===== config.mk =====
export PLATFORM = ihp-sg13g2
export DESIGN_NAME = mem_flit_packetizer_flat
export DESIGN_NICKNAME = d
export VERILOG_FILES = /design/src/rtl/mem_flit_packetizer_if.sv /design/src/rtl/mem_flit_packetizer.sv /design/src/flat_wrapper.sv
export SDC_FILE = /design/constraint.sdc
export NUM_CORES = 1
export LEC_CHECK = 0
export ABC_CLOCK_PERIOD_IN_PS = 1800
export BUFFER_PORTS_ARGS = -buffer_cell sg13g2_buf_2
export CORE_UTILIZATION = 52
export CTS_BUF_LIST = sg13g2_buf_16
export CTS_CLUSTER_DIAMETER = 120
export DETAILED_ROUTE_END_ITERATION = 7
export PLACE_DENSITY = 0.74
export SYNTH_ARGS = -nofsm -noshare
export SYNTH_HDL_FRONTEND = slang
export SYNTH_SLANG_ARGS = --single-unit

===== constraint.sdc =====
create_clock -name clock -period 1.8 [get_ports clock]
set_input_delay 0.18 -clock clock [delete_from_list [all_inputs] [get_ports clock]]
set_output_delay 0.18 -clock clock [all_outputs]
set_load 0.02 [all_outputs]

===== src/rtl/mem_flit_packetizer_if.sv =====
// mem_flit_packetizer_if
// Bundles the cache-side request handshake and the router-side flit port of
// mem_flit_packetizer.
//   req_valid/req_ready  request handshake (push when both high)
//   req_write            1 = write (head+tail), 0 = read (single flit)
//   req_msg/dest/addr    request header fields
//   req_data             write payload
//   flit_out/valid_out   registered flit towards the router local port
//   full_in              per-VC full from the router
// Modports: slave = packetizer side, master = cache/router environment side.
interface mem_flit_packetizer_if #(
    parameter int ID_BITS      = 4,
    parameter int DATA_WIDTH   = 32,
    parameter int ADDRESS_BITS = 20,
    parameter int MSG_BITS     = 3,
    parameter int VC_BITS      = 1,
    parameter int EXTRA        = 2,
    parameter int TYPE_BITS    = 2
);
    localparam int VC_PER_PORTS = 1 << VC_BITS;
    localparam int FLOW_BITS    = 2 * ID_BITS + EXTRA;
    localparam int FLIT_WIDTH   = FLOW_BITS + TYPE_BITS + VC_BITS + DATA_WIDTH;

    logic                    req_valid;
    logic                    req_ready;
    logic                    req_write;
    logic [MSG_BITS-1:0]     req_msg;
    logic [ID_BITS-1:0]      req_dest;
    logic [ADDRESS_BITS-1:0] req_addr;
    logic [DATA_WIDTH-1:0]   req_data;
    logic [FLIT_WIDTH-1:0]   flit_out;
    logic                    valid_out;
    logic [VC_PER_PORTS-1:0] full_in;

    modport slave (
        input  req_valid, req_write, req_msg, req_dest, req_addr, req_data, full_in,
        output req_ready, flit_out, valid_out
    );

    modport master (
        output req_valid, req_write, req_msg, req_dest, req_addr, req_data, full_in,
        input  req_ready, flit_out, valid_out
    );
endinterface


===== src/rtl/mem_flit_packetizer.sv =====
// mem_flit_packetizer
// Queues cache memory requests in a small FIFO and turns each one into
// wormhole flits for the router local port: a SINGLE flit for a read, a
// HEAD+TAIL pair for a write. A packet is bound to the lowest free VC when its
// first flit issues and stays on that VC until its tail leaves.
//   clock         rising-edge clock
//   reset         asynchronous active-high reset
//   core_ID       source router ID placed in the flow field
//   bus           request handshake + flit port (see mem_flit_packetizer_if)
//   packets_sent  count of completed packets (SINGLE or TAIL issued), wraps
//
// state  | meaning
// IDLE   | waiting for a queued request and a free VC; issues SINGLE or HEAD
// TAIL   | write head sent; waiting for the locked VC to issue the TAIL
module mem_flit_packetizer #(
    parameter int ID_BITS      = 4,
    parameter int DATA_WIDTH   = 32,
    parameter int ADDRESS_BITS = 20,
    parameter int MSG_BITS     = 3,
    parameter int VC_BITS      = 1,
    parameter int EXTRA        = 2,
    parameter int TYPE_BITS    = 2,
    parameter int QUEUE_BITS   = 2
) (
    input  logic                  clock,
    input  logic                  reset,
    input  logic [ID_BITS-1:0]    core_ID,
    mem_flit_packetizer_if.slave  bus,
    output logic [31:0]           packets_sent
);
    localparam int VC_PER_PORTS = 1 << VC_BITS;
    localparam int DEPTH        = 1 << QUEUE_BITS;
    localparam int FLOW_BITS    = 2 * ID_BITS + EXTRA;
    localparam int FLIT_WIDTH   = FLOW_BITS + TYPE_BITS + VC_BITS + DATA_WIDTH;

    localparam logic [TYPE_BITS-1:0] T_HEAD   = TYPE_BITS'(2'b10);
    localparam logic [TYPE_BITS-1:0] T_TAIL   = TYPE_BITS'(2'b01);
    localparam logic [TYPE_BITS-1:0] T_SINGLE = TYPE_BITS'(2'b11);

    typedef enum logic {S_IDLE, S_TAIL} state_t;

    // Request FIFO
    logic                    wr_mem   [DEPTH];
    logic [MSG_BITS-1:0]     msg_mem  [DEPTH];
    logic [ID_BITS-1:0]      dest_mem [DEPTH];
    logic [ADDRESS_BITS-1:0] addr_mem [DEPTH];
    logic [DATA_WIDTH-1:0]   data_mem [DEPTH];

    logic [QUEUE_BITS-1:0] rd_ptr_q, wr_ptr_q;
    logic [QUEUE_BITS:0]   count_q;
    logic                  fifo_empty, fifo_full, push, pop;

    assign fifo_empty    = (count_q == '0);
    assign fifo_full     = (count_q == (QUEUE_BITS+1)'(DEPTH));
    assign bus.req_ready = !fifo_full;
    assign push          = bus.req_valid && !fifo_full;

    always_ff @(posedge clock) begin
        if (push) begin
            wr_mem[wr_ptr_q]   <= bus.req_write;
            msg_mem[wr_ptr_q]  <= bus.req_msg;
            dest_mem[wr_ptr_q] <= bus.req_dest;
            addr_mem[wr_ptr_q] <= bus.req_addr;
            data_mem[wr_ptr_q] <= bus.req_data;
        end
    end

    always_ff @(posedge clock or posedge reset) begin
        if (reset) begin
            rd_ptr_q <= '0;
            wr_ptr_q <= '0;
            count_q  <= '0;
        end else begin
            if (push) wr_ptr_q <= wr_ptr_q + QUEUE_BITS'(1);
            if (pop)  rd_ptr_q <= rd_ptr_q + QUEUE_BITS'(1);
            if (push && !pop)      count_q <= count_q + (QUEUE_BITS+1)'(1);
            else if (pop && !push) count_q <= count_q - (QUEUE_BITS+1)'(1);
        end
    end

    // Lowest-index VC that the router reports as not full
    logic               vc_free;
    logic [VC_BITS-1:0] free_vc;

    always_comb begin
        vc_free = 1'b0;
        free_vc = '0;
        for (int i = VC_PER_PORTS - 1; i >= 0; i--) begin
            if (!bus.full_in[i]) begin
                vc_free = 1'b1;
                free_vc = VC_BITS'(i);
            end
        end
    end

    // FSM
    state_t             state_q, state_d;
    logic [VC_BITS-1:0] vc_q, vc_d;

    always_ff @(posedge clock or posedge reset) begin
        if (reset) begin
            state_q <= S_IDLE;
            vc_q    <= '0;
        end else begin
            state_q <= state_d;
            vc_q    <= vc_d;
        end
    end

    always_comb begin
        state_d = state_q;
        vc_d    = vc_q;
        unique case (state_q)
            S_IDLE: begin
                if (!fifo_empty && vc_free) begin
                    vc_d = free_vc;
                    if (wr_mem[rd_ptr_q]) state_d = S_TAIL;
                end
            end
            S_TAIL: begin
                if (!bus.full_in[vc_q]) state_d = S_IDLE;
            end
            default: state_d = S_IDLE;
        endcase
    end

    logic                  issue;
    logic [TYPE_BITS-1:0]  flit_type;
    logic [VC_BITS-1:0]    flit_vc;
    logic [DATA_WIDTH-1:0] flit_data;

    always_comb begin
        issue     = 1'b0;
        pop       = 1'b0;
        flit_type = T_SINGLE;
        flit_vc   = vc_q;
        flit_data = '0;
        unique case (state_q)
            S_IDLE: begin
                if (!fifo_empty && vc_free) begin
                    issue     = 1'b1;
                    flit_vc   = free_vc;
                    flit_type = wr_mem[rd_ptr_q] ? T_HEAD : T_SINGLE;
                    flit_data = DATA_WIDTH'({msg_mem[rd_ptr_q], addr_mem[rd_ptr_q]});
                    // A write keeps its entry until the tail, which needs req_data
                    pop       = !wr_mem[rd_ptr_q];
                end
            end
            S_TAIL: begin
                if (!bus.full_in[vc_q]) begin
                    issue     = 1'b1;
                    pop       = 1'b1;
                    flit_type = T_TAIL;
                    flit_data = data_mem[rd_ptr_q];
                end
            end
            default: ;
        endcase
    end

    // Registered flit port and packet counter
    logic [FLIT_WIDTH-1:0] flit_q, flit_d;
    logic                  valid_q;
    logic [31:0]           pkt_cnt_q, pkt_cnt_d;
    logic [FLOW_BITS-1:0]  flow;

    assign flow      = {core_ID, dest_mem[rd_ptr_q], {EXTRA{1'b0}}};
    assign flit_d    = issue ? {flow, flit_type, flit_vc, flit_data} : flit_q;
    assign pkt_cnt_d = (issue && pop) ? pkt_cnt_q + 32'd1 : pkt_cnt_q;

    always_ff @(posedge clock or posedge reset) begin
        if (reset) begin
            flit_q    <= '0;
            valid_q   <= 1'b0;
            pkt_cnt_q <= '0;
        end else begin
            flit_q    <= flit_d;
            valid_q   <= issue;
            pkt_cnt_q <= pkt_cnt_d;
        end
    end

    assign bus.flit_out  = flit_q;
    assign bus.valid_out = valid_q;
    assign packets_sent  = pkt_cnt_q;
endmodule


===== src/flat_wrapper.sv =====
// flat-port wrapper written by rule: the top's interface ports become plain ports
module mem_flit_packetizer_flat 
#(
    parameter int ID_BITS      = 4,
    parameter int DATA_WIDTH   = 32,
    parameter int ADDRESS_BITS = 20,
    parameter int MSG_BITS     = 3,
    parameter int VC_BITS      = 1,
    parameter int EXTRA        = 2,
    parameter int TYPE_BITS    = 2,
    parameter int QUEUE_BITS   = 2
)
  (clock, reset, core_ID, packets_sent, bus_req_valid, bus_req_write, bus_req_msg, bus_req_dest, bus_req_addr, bus_req_data, bus_full_in, bus_req_ready, bus_flit_out, bus_valid_out);
  mem_flit_packetizer_if #(.ID_BITS(ID_BITS), .DATA_WIDTH(DATA_WIDTH), .ADDRESS_BITS(ADDRESS_BITS), .MSG_BITS(MSG_BITS), .VC_BITS(VC_BITS), .EXTRA(EXTRA), .TYPE_BITS(TYPE_BITS)) bus_i ();
  input  logic clock;
  input  logic reset;
  input  logic [ID_BITS-1:0] core_ID;
  output logic [31:0] packets_sent;
  input wire logic [$bits(bus_i.req_valid)-1:0] bus_req_valid;
  input wire logic [$bits(bus_i.req_write)-1:0] bus_req_write;
  input wire logic [$bits(bus_i.req_msg)-1:0] bus_req_msg;
  input wire logic [$bits(bus_i.req_dest)-1:0] bus_req_dest;
  input wire logic [$bits(bus_i.req_addr)-1:0] bus_req_addr;
  input wire logic [$bits(bus_i.req_data)-1:0] bus_req_data;
  input wire logic [$bits(bus_i.full_in)-1:0] bus_full_in;
  output wire logic [$bits(bus_i.req_ready)-1:0] bus_req_ready;
  output wire logic [$bits(bus_i.flit_out)-1:0] bus_flit_out;
  output wire logic [$bits(bus_i.valid_out)-1:0] bus_valid_out;
  assign bus_i.req_valid = bus_req_valid;
  assign bus_i.req_write = bus_req_write;
  assign bus_i.req_msg = bus_req_msg;
  assign bus_i.req_dest = bus_req_dest;
  assign bus_i.req_addr = bus_req_addr;
  assign bus_i.req_data = bus_req_data;
  assign bus_i.full_in = bus_full_in;
  assign bus_req_ready = bus_i.req_ready;
  assign bus_flit_out = bus_i.flit_out;
  assign bus_valid_out = bus_i.valid_out;
  mem_flit_packetizer #(.ID_BITS(ID_BITS), .DATA_WIDTH(DATA_WIDTH), .ADDRESS_BITS(ADDRESS_BITS), .MSG_BITS(MSG_BITS), .VC_BITS(VC_BITS), .EXTRA(EXTRA), .TYPE_BITS(TYPE_BITS), .QUEUE_BITS(QUEUE_BITS)) u_core (.clock(clock), .reset(reset), .core_ID(core_ID), .bus(bus_i), .packets_sent(packets_sent));
endmodule

==> flow_summary.ini, run 1 <==
[place]
gp_congestion = 0.480
postPlaceCellArea_um2 = 29000
hpwl_um = 32300
place.port_buffers = 145
dpl.cell_count = 1369

[floorplanning]
dieHeight_um = 257
die_w_um = 257
dieArea_um2 = 65900
taps = 0
start_util_pct = 52.7
io_pins = 148
rows = 58
fp.coreArea_um2 = 48500

[timing]
fin_tns_setup_ps = 0
setup_violations = 0
min_period_ps = 1610
drv_fanout = 0
tightest_slew_ps = 433
finalCritPeriodShare_pct = 89.3
rsz0062_at_grt = false
hold_viol = 0
finalClockSkew_ps = 5.77
slew_viol_final = 0
relSlewSlack_pct = 82.7
max_freq_mhz = 622

[routing]
drt-wirelength-per-cell_um = 30.1
postRouteAntennaNets = 0
avgViaCountPerCell = 5.87
firstDrtPassIters = 6
vias = 8382
drt-total-wl_um = 43000
drc = 0
dr.first_iter.drc_count = 247

[global_routing]
grt_max_degree = 9
grt_overflow_total = 0
grt_pass1_vias = 9354
grt_pass1_wl_um = 66700
gr-usage-all-layers_pct = 8.58
antenna_found_initial = 0

[finish]
finalNonFillerCells = 1427
num_antenna_cells = 0
final_area_um2 = 31600
n_fill_cell = 2168
drive_gt1_share_pct = 15.9
area_growth_syn_to_layout_pct = 23.5
finalNetCount = 1490
final_core_util_pct = 65.1
multi_input_area_um2 = 8850
regArea_um2 = 15900

[clock_tree]
cts_resized = 0
cts_buffer_depth = 3
hold_buffers = 0
cts_tree = built
cts_buffers = 50
cts.clk_slew.worst_paths_ps = 20
clock_latency_ps = 270
cts.sinks = 325
ctsRootBufferMaster = buf_16
cts_htree_levels = 3
postCtsSetupRepairBufs = 0

[synth]
netlist_area_um2 = 25600
synth_commonest_cells = 325 x dfrbpq_1, 250 x mux2_1, 60 x mux4_1
yosysSeqAreaShare_pct = 62.3
synth_top_area_cell = dfrbpq_1
ys_ff_latch = 325
synth_area_leaders = dfrbpq_1 62%, mux2_1 18%, mux4_1 8.9%
synth.most_common_cell = dfrbpq_1
synth_ff_type = dfrbpq_1
synth_top_area_share_pct = 62.3
synth.avg_cell_area_um2 = 27.2
yosysWarnings = 2
syn-instance-count = 941
synth_cell_types = 29

[outcome]
status = finished, final reports clean

[setup_path]
cpMostUsedCell = buf_1
path_delay_family = buffers and inverters
endpoint_kind = flip-flop
r2r_cells = 6
critPathMaxStageDelay_ps = 370
critPathLaunchType = flip-flop
path_depth = 6
worstPathMaxFanout = 8
crit_chain = buf_1, buf_2, buf_1, mux4_1, a22oi_1, o21ai_1
cp_num_buf_inv = 3
slowest_stage = buf_1
arrival_ps = 1760
critical_path_class = flip-flop to flip-flop
cp.required_ps = 1950

[hold_path]
hold_path_depth = 2
hold_path.class = input port to flip-flop

[power]
leakage_nw = 1300
p_per_area_nw_per_um2 = 942
ir_worst_vdd_mv = 8.39

[run]
max_cap_viol_count = 0
[state kept, by name, summed over array words and instances (netlist names)]
signal / flops
u_core.data_mem: 128
u_core.addr_mem: 80
u_core.bus.flit_out: 43
u_core.packets_sent: 32
u_core.dest_mem: 16
u_core.msg_mem: 12
u_core.wr_mem: 4
u_core.count_q: 3
u_core.rd_ptr_q: 2
u_core.wr_ptr_q: 2
u_core.bus.valid_out: 1
u_core.state_q: 1
u_core.vc_q: 1
[kinds of logic after synthesis]
group	share of synthesized area (%)
mux	26.7
buf+inv	3.02
compound gates	2.64
xor+xnor	2.21
other cells	0.0568
simple gates	3.09
flops	62.3
[per-layer routing]
layer   vias up  GRT usage (%)  wire [µm]
Metal2     3863           20.2      22500
Metal1     4471              -          -
Metal4        2         0.0394        256
Metal3       46           14.6      20300
Metal5        -              0          1
[through the flow]
| stage | setup slack [ps] | hold WS, ps | power, mW |
|---|---|---|---|
| final | 193 | 107 | 29.7 |
| after global routing | 46.2 | 74.3 | 30.9 |
| after CTS | 177 | 71.6 | 29.9 |
| after detailed placement | 185 | 273 | 23.1 |
| after global placement | 236 | 267 | 22.9 |
| after floorplan | 422 | 288 | 21.0 |
[cells in the final DEF (no fill, tap or decap), types with 2 or more instances in the layout]
master / synthesis / final
buf_4: 0 / 2
buf_16: 0 / 57
and3_1: 2 / 2
mux4_1: 60 / 60
nand3_1: 11 / 11
a22oi_1: 35 / 35
a21oi_1: 3 / 3
dfrbpq_1: 325 / 325
nand2_1: 8 / 8
nand4_1: 8 / 8
and4_1: 2 / 2
buf_2: 13 / 158
nor4_1: 9 / 9
nor2_1: 19 / 19
nor3_2: 2 / 2
nor3_1: 15 / 15
tiehi: 1 / 240
inv_2: 1 / 2
xnor2_1: 24 / 24
mux2_1: 250 / 250
o21ai_1: 28 / 28
nor4_2: 2 / 2
tielo: 1 / 2
inv_1: 51 / 50
buf_8: 0 / 2
buf_1: 51 / 90
xor2_1: 15 / 15
[area by class of cell]
type	instances	share of cell area, %
Sequential cell	325	50.4
Multi-Input combinational cell	498	28.0
Tie cell	242	5.56
Clock buffer	57	8.19
Clock inverter	1	0.0345
Timing Repair Buffer	252	6.85
Inverter	52	0.908
[final timing paths]
path / start / endpoint / slack [ps]
worst max-delay path: u_core.rd_ptr_q[0] / u_core.bus.flit_out[13] / 190
worst min-delay path: core_ID[1] / u_core.bus.flit_out[42] / 110
worst max register to register: u_core.rd_ptr_q[0] / u_core.bus.flit_out[13] / 190
worst min register to register: u_core.packets_sent[31] / u_core.packets_sent[31] / 270
max in group asynchronous: reset / u_core.packets_sent[17] / 1140
min in group asynchronous: reset / u_core.count_q[1] / 360
[worst reg2reg max path, stage by stage (launching register included)]
cell and delay (ps):
dfrbpq_1 220, buf_1 210, buf_2 200, buf_1 370
mux4_1 330, a22oi_1 90, o21ai_1 60
[where the power goes]
| group | switching (mW) | internal (mW) |
|---|---|---|
| logic | 2.97 | 4.37 |
| registers | 1.22 | 14.4 |
| clock network | 2.18 | 4.60 |
Power figures use the tool's default switching activity.
==> run 2, diff against run 1 <==
- BUFFER_PORTS_ARGS: -buffer_cell sg13g2_buf_2 -> default
- DONT_BUFFER_PORTS: default -> 1
- PLACE_DENSITY: 0.74 -> 0.71
==> run 2 against run 1 <==
  * Global-route usage down 0.087 points
  * Core utilization is 2.1 points lower
  * Clock-buffer cell count did not move
  * Die area unchanged
  * Worst hold slack worse by 68 ps
  * Critical path depth down 1
  * Register-to-register slack about the same
  * Wire length down 1.3%
  * Sequential power barely moved
  * Cell area down 3.2%
  * First-iteration DRC count up 12%
  * Critical path type unchanged
==> flow_summary.ini, run 2 (synthesis gave the netlist of run 1 again) <==
[finish]
top_register = u_core.data_mem
final_common_cell = dfrbpq_1
drive_gt1_share_pct = 6.83
finalNetCount = 1367
mostFrequentLayoutCells = 325 x dfrbpq_1, 250 x mux2_1, 240 x tiehi, 90 x buf_1, 60 x mux4_1
num_antenna_cells = 0
final_core_util_pct = 63.0
final_area_um2 = 30600
area_growth_syn_to_layout_pct = 19.6
largest_reg_flops = 128

[timing]
rsz0062_at_grt = false
max_freq_mhz = 627
whs_ps = 39.0
slew_viol_final = 0
finalCritPeriodShare_pct = 88.6
drv_fanout = 0
tightest_slew_ps = 422
fin_tns_setup_ps = 0
finalClockSkew_ps = 8.12
hold_viol = 0
min_period_ps = 1590
fin_ws_ps = 206
relSlewSlack_pct = 83.2
setup_violations = 0

[setup_path]
critPathLaunchType = flip-flop
crit_chain = nand4_1, nor4_2, nand4_1, nor4_2, xor2_1
slowest_stage = nor4_2
cp_num_buf_inv = 0
path_delay_family = simple AND/OR/NAND/NOR gates
endpoint_kind = flip-flop
critPathMaxStageDelay_ps = 320
worstPathMaxFanout = 6
arrival_ps = 1740
cp.required_ps = 1950
critical_path_class = flip-flop to flip-flop

[clock_tree]
clock_latency_ps = 270
cts_buffers = 50
cts_buffer_depth = 3
cts.sinks = 325
cts_htree_levels = 3
ctsRootBufferMaster = buf_16
hold_buffers = 15
cts.clk_slew.worst_paths_ps = 20
postCtsSetupRepairBufs = 0
cts_resized = 0
cts_tree = built

[routing]
postRouteAntennaNets = 0
dr_wl_metal3_um = 19900
firstDrtPassIters = 4
avgViaCountPerCell = 6.01
drt-wirelength-per-cell_um = 32.6
route.layer.metal2.wl_um = 22400
drt-total-wl_um = 42400
top_layer = Metal5
route.metal4.wl_um = 181
dr.first_iter.drc_count = 276
drc = 0
vias = 7840

[floorplanning]
taps = 0
fp.coreArea_um2 = 48500
start_util_pct = 52.7
io_pins = 148
dieArea_um2 = 65900
rows = 58
dieHeight_um = 257
die_w_um = 257

[run]
max_cap_viol_count = 0

[place]
postPlaceCellArea_um2 = 27700
place_ws_ps = 195
place.port_buffers = 0
hpwl_um = 31700
gp_congestion = 0.485

[power]
p_per_area_nw_per_um2 = 963
ir_worst_vdd_mv = 12.3
leakage_nw = 1370

[global_routing]
grt_pass1_wl_um = 64900
grt_overflow_total = 0
grt_max_degree = 9
gr-usage-all-layers_pct = 8.49
grt_pass1_vias = 8699
antenna_found_initial = 0

[outcome]
status = finished, final reports clean

[hold_path]
hold_path.class = input port to flip-flop
==> run 2: changes by cell type in the layout (fill, tap and decap cells not counted), sizes merged <==
cell and delta:
buf -138, dlygate4sd3 +15
==> run 2: layer usage <==
metal | GRT usage (%) | vias to the layer above
Metal5 | 0 | -
Metal4 | 0.0920 | 2
Metal3 | 14.4 | 38
Metal2 | 19.9 | 3586
Metal1 | - | 4214
==> run 2: area by class of cell <==
class | instances | area, µm²
tie cells | 242 | 1760
fillers | 2146 | 17900
flip-flops and latches | 325 | 15900
multi-input cells | 498 | 8850
inverters | 52 | 287
clock inverters | 1 | 10.9
repair buffers | 129 | 1160
clock buffers | 57 | 2590
==> run 2: per-stage QoR <==
stage / power [mW] / std cells
floorplan: 21.0 / 1181
global route: 30.6 / 1304
CTS: 29.6 / 1304
global placement: 22.6 / 1231
finish: 29.4 / 1304
detailed placement: 22.8 / 1231
==> run 2: worst paths after layout <==
path | start | to | slack [ps] | depth (start not counted)
max reg2reg | u_core.packets_sent[8] | u_core.packets_sent[28] | 210 | 5
min in group asynchronous | reset | u_core.bus.flit_out[32] | 100 | 1
min reg2reg | u_core.addr_mem[2][10] | u_core.addr_mem[2][10] | 310 | 1
max | u_core.packets_sent[8] | u_core.packets_sent[28] | 210 | 5
max in group asynchronous | reset | u_core.packets_sent[7] | 1060 | 4
min | bus_req_data[13] | u_core.data_mem[2][13] | 40 | 1
==> run 2: power breakdown <==
part	internal [mW]	switching [mW]
logic	4.14	2.66
clock network	4.60	2.14
registers	14.4	1.50
total	23.2	6.29
==> run 2: worst register-to-register path: cells and delay by family (launching register included) <==
kind,cells,stage delay [ps]
xor+xnor,1,130
simple gates,4,1070
flops,1,270
==> run 3, diff against run 2 <==
- CORE_UTILIZATION: 52 -> 55
- PLACE_DENSITY: 0.71 -> 0.74
==> run 3 against run 2 <==
  * Power about the same
  * Final cell count shrank 1.8%
  * Flip-flop and latch count unchanged
  * Wire length grew 1.9%
  * Fmax decreased by 1.3%
  * Cell area down 1.1%
  * Largest power group unchanged
==> flow_summary.ini, run 3 (synthesis gave the netlist of run 1 again) <==
[place]
gp_congestion = 0.472
hpwl_um = 32300
dpl.cell_count = 1221
postPlaceCellArea_um2 = 27600
place.port_buffers = 0
place_ws_ps = 206

[timing]
min_period_ps = 1620
relSlewSlack_pct = 83.3
max_freq_mhz = 619
slew_viol_final = 0
whs_ps = 40.1
finalCritPeriodShare_pct = 89.8
fin_tns_setup_ps = 0
drv_fanout = 0
hold_viol = 0
finalClockSkew_ps = 8.11
fin_ws_ps = 184
tightest_slew_ps = 419
setup_violations = 0
rsz0062_at_grt = false

[finish]
final_common_cell = dfrbpq_1
largest_reg_flops = 128
final_core_util_pct = 66.5
final_area_um2 = 30200
top_register = u_core.data_mem
n_fill_cell = 1941
num_antenna_cells = 0
mostFrequentLayoutCells = 325 x dfrbpq_1, 250 x mux2_1, 240 x tiehi, 83 x buf_1, 60 x mux4_1
area_growth_syn_to_layout_pct = 18.3
drive_gt1_share_pct = 6.71
finalNonFillerCells = 1281
finalNetCount = 1344

[setup_path]
worstPathMaxFanout = 8
critPathLaunchType = flip-flop
arrival_ps = 1760
cp.required_ps = 1940
critical_path_class = flip-flop to flip-flop
endpoint_kind = flip-flop

[global_routing]
grt_pass1_wl_um = 65400
gr-usage-all-layers_pct = 9.01
grt_pass1_vias = 8638
grt_max_degree = 9
antenna_found_initial = 0
grt_overflow_total = 0

[power]
p_total_mw = 29.4
p_per_area_nw_per_um2 = 973
leakage_nw = 1190
ir_worst_vdd_mv = 10.9

[floorplanning]
rows = 56
dieHeight_um = 251
fp.coreArea_um2 = 45500
io_pins = 148
die_w_um = 251
taps = 0
dieArea_um2 = 62800
start_util_pct = 56.2

[routing]
drc = 0
drt-total-wl_um = 43200
drt-wirelength-per-cell_um = 33.8
avgViaCountPerCell = 6.18
firstDrtPassIters = 4
dr_wl_metal3_um = 20200
vias = 7912
dr.first_iter.drc_count = 319
route.layer.metal2.wl_um = 22800
postRouteAntennaNets = 0
route.metal4.wl_um = 251

[clock_tree]
cts.sinks = 325
cts_buffers = 50
cts.clk_slew.worst_paths_ps = 20
ctsRootBufferMaster = buf_16
cts_buffer_depth = 3
cts_htree_levels = 3
cts_tree = built
clock_latency_ps = 270

[outcome]
status = finished, final reports clean

[run]
max_cap_viol_count = 0

[hold_path]
hold_path.class = input port to flip-flop
[run 3: what timing repair did]
item	4_1_cts	5_1_grt
hold buffers	1	1
endpoints found under the hold margin	3	2
setup buffers	0	0
gates resized for setup	0	0
[run 3: final timing paths]
path,from,endpoint,slack (ps),cells past startpoint
worst max-delay path,u_core.rd_ptr_q[0],u_core.bus.flit_out[9],180,5
worst min-delay path,bus_req_addr[4],u_core.addr_mem[2][4],40,1
worst max register to register,u_core.rd_ptr_q[0],u_core.bus.flit_out[9],180,5
worst min register to register,u_core.data_mem[0][26],u_core.data_mem[0][26],310,1
max in group asynchronous,reset,u_core.bus.flit_out[11],1110,3
min in group asynchronous,reset,u_core.packets_sent[21],70,1
[run 3: power breakdown]
part	internal, mW	switching [mW]
Combinational	4.07	2.60
Clock	4.60	2.18
Sequential	14.4	1.55
[run 3: layer usage]
metal / part of all wire (%) / GRT usage [%] / vias up
Metal5: 0 / 0 / -
Metal4: 0.58 / 0 / 0
Metal3: 47 / 15.1 / 46
Metal2: 53 / 21.5 / 3689
Metal1: - / - / 4177
[run 3: layout make-up]
| cell class | instances | area, µm² | share of cell area, % |
|---|---|---|---|
| clock buffer | 57 | 2590 | 8.55 |
| clock inverter | 1 | 10.9 | 0.0360 |
| inverter | 52 | 287 | 0.948 |
| multi-input combinational | 498 | 8850 | 29.3 |
| sequential | 325 | 15900 | 52.6 |
| tie | 242 | 1760 | 5.81 |
| timing repair buffer | 106 | 836 | 2.77 |
[run 3: worst max-delay path: stages (launching register included)]
cell and delay (ps):
dfrbpq_1 210, buf_1 300, buf_1 420, mux4_1 360, a22oi_1 140, o21ai_1 70
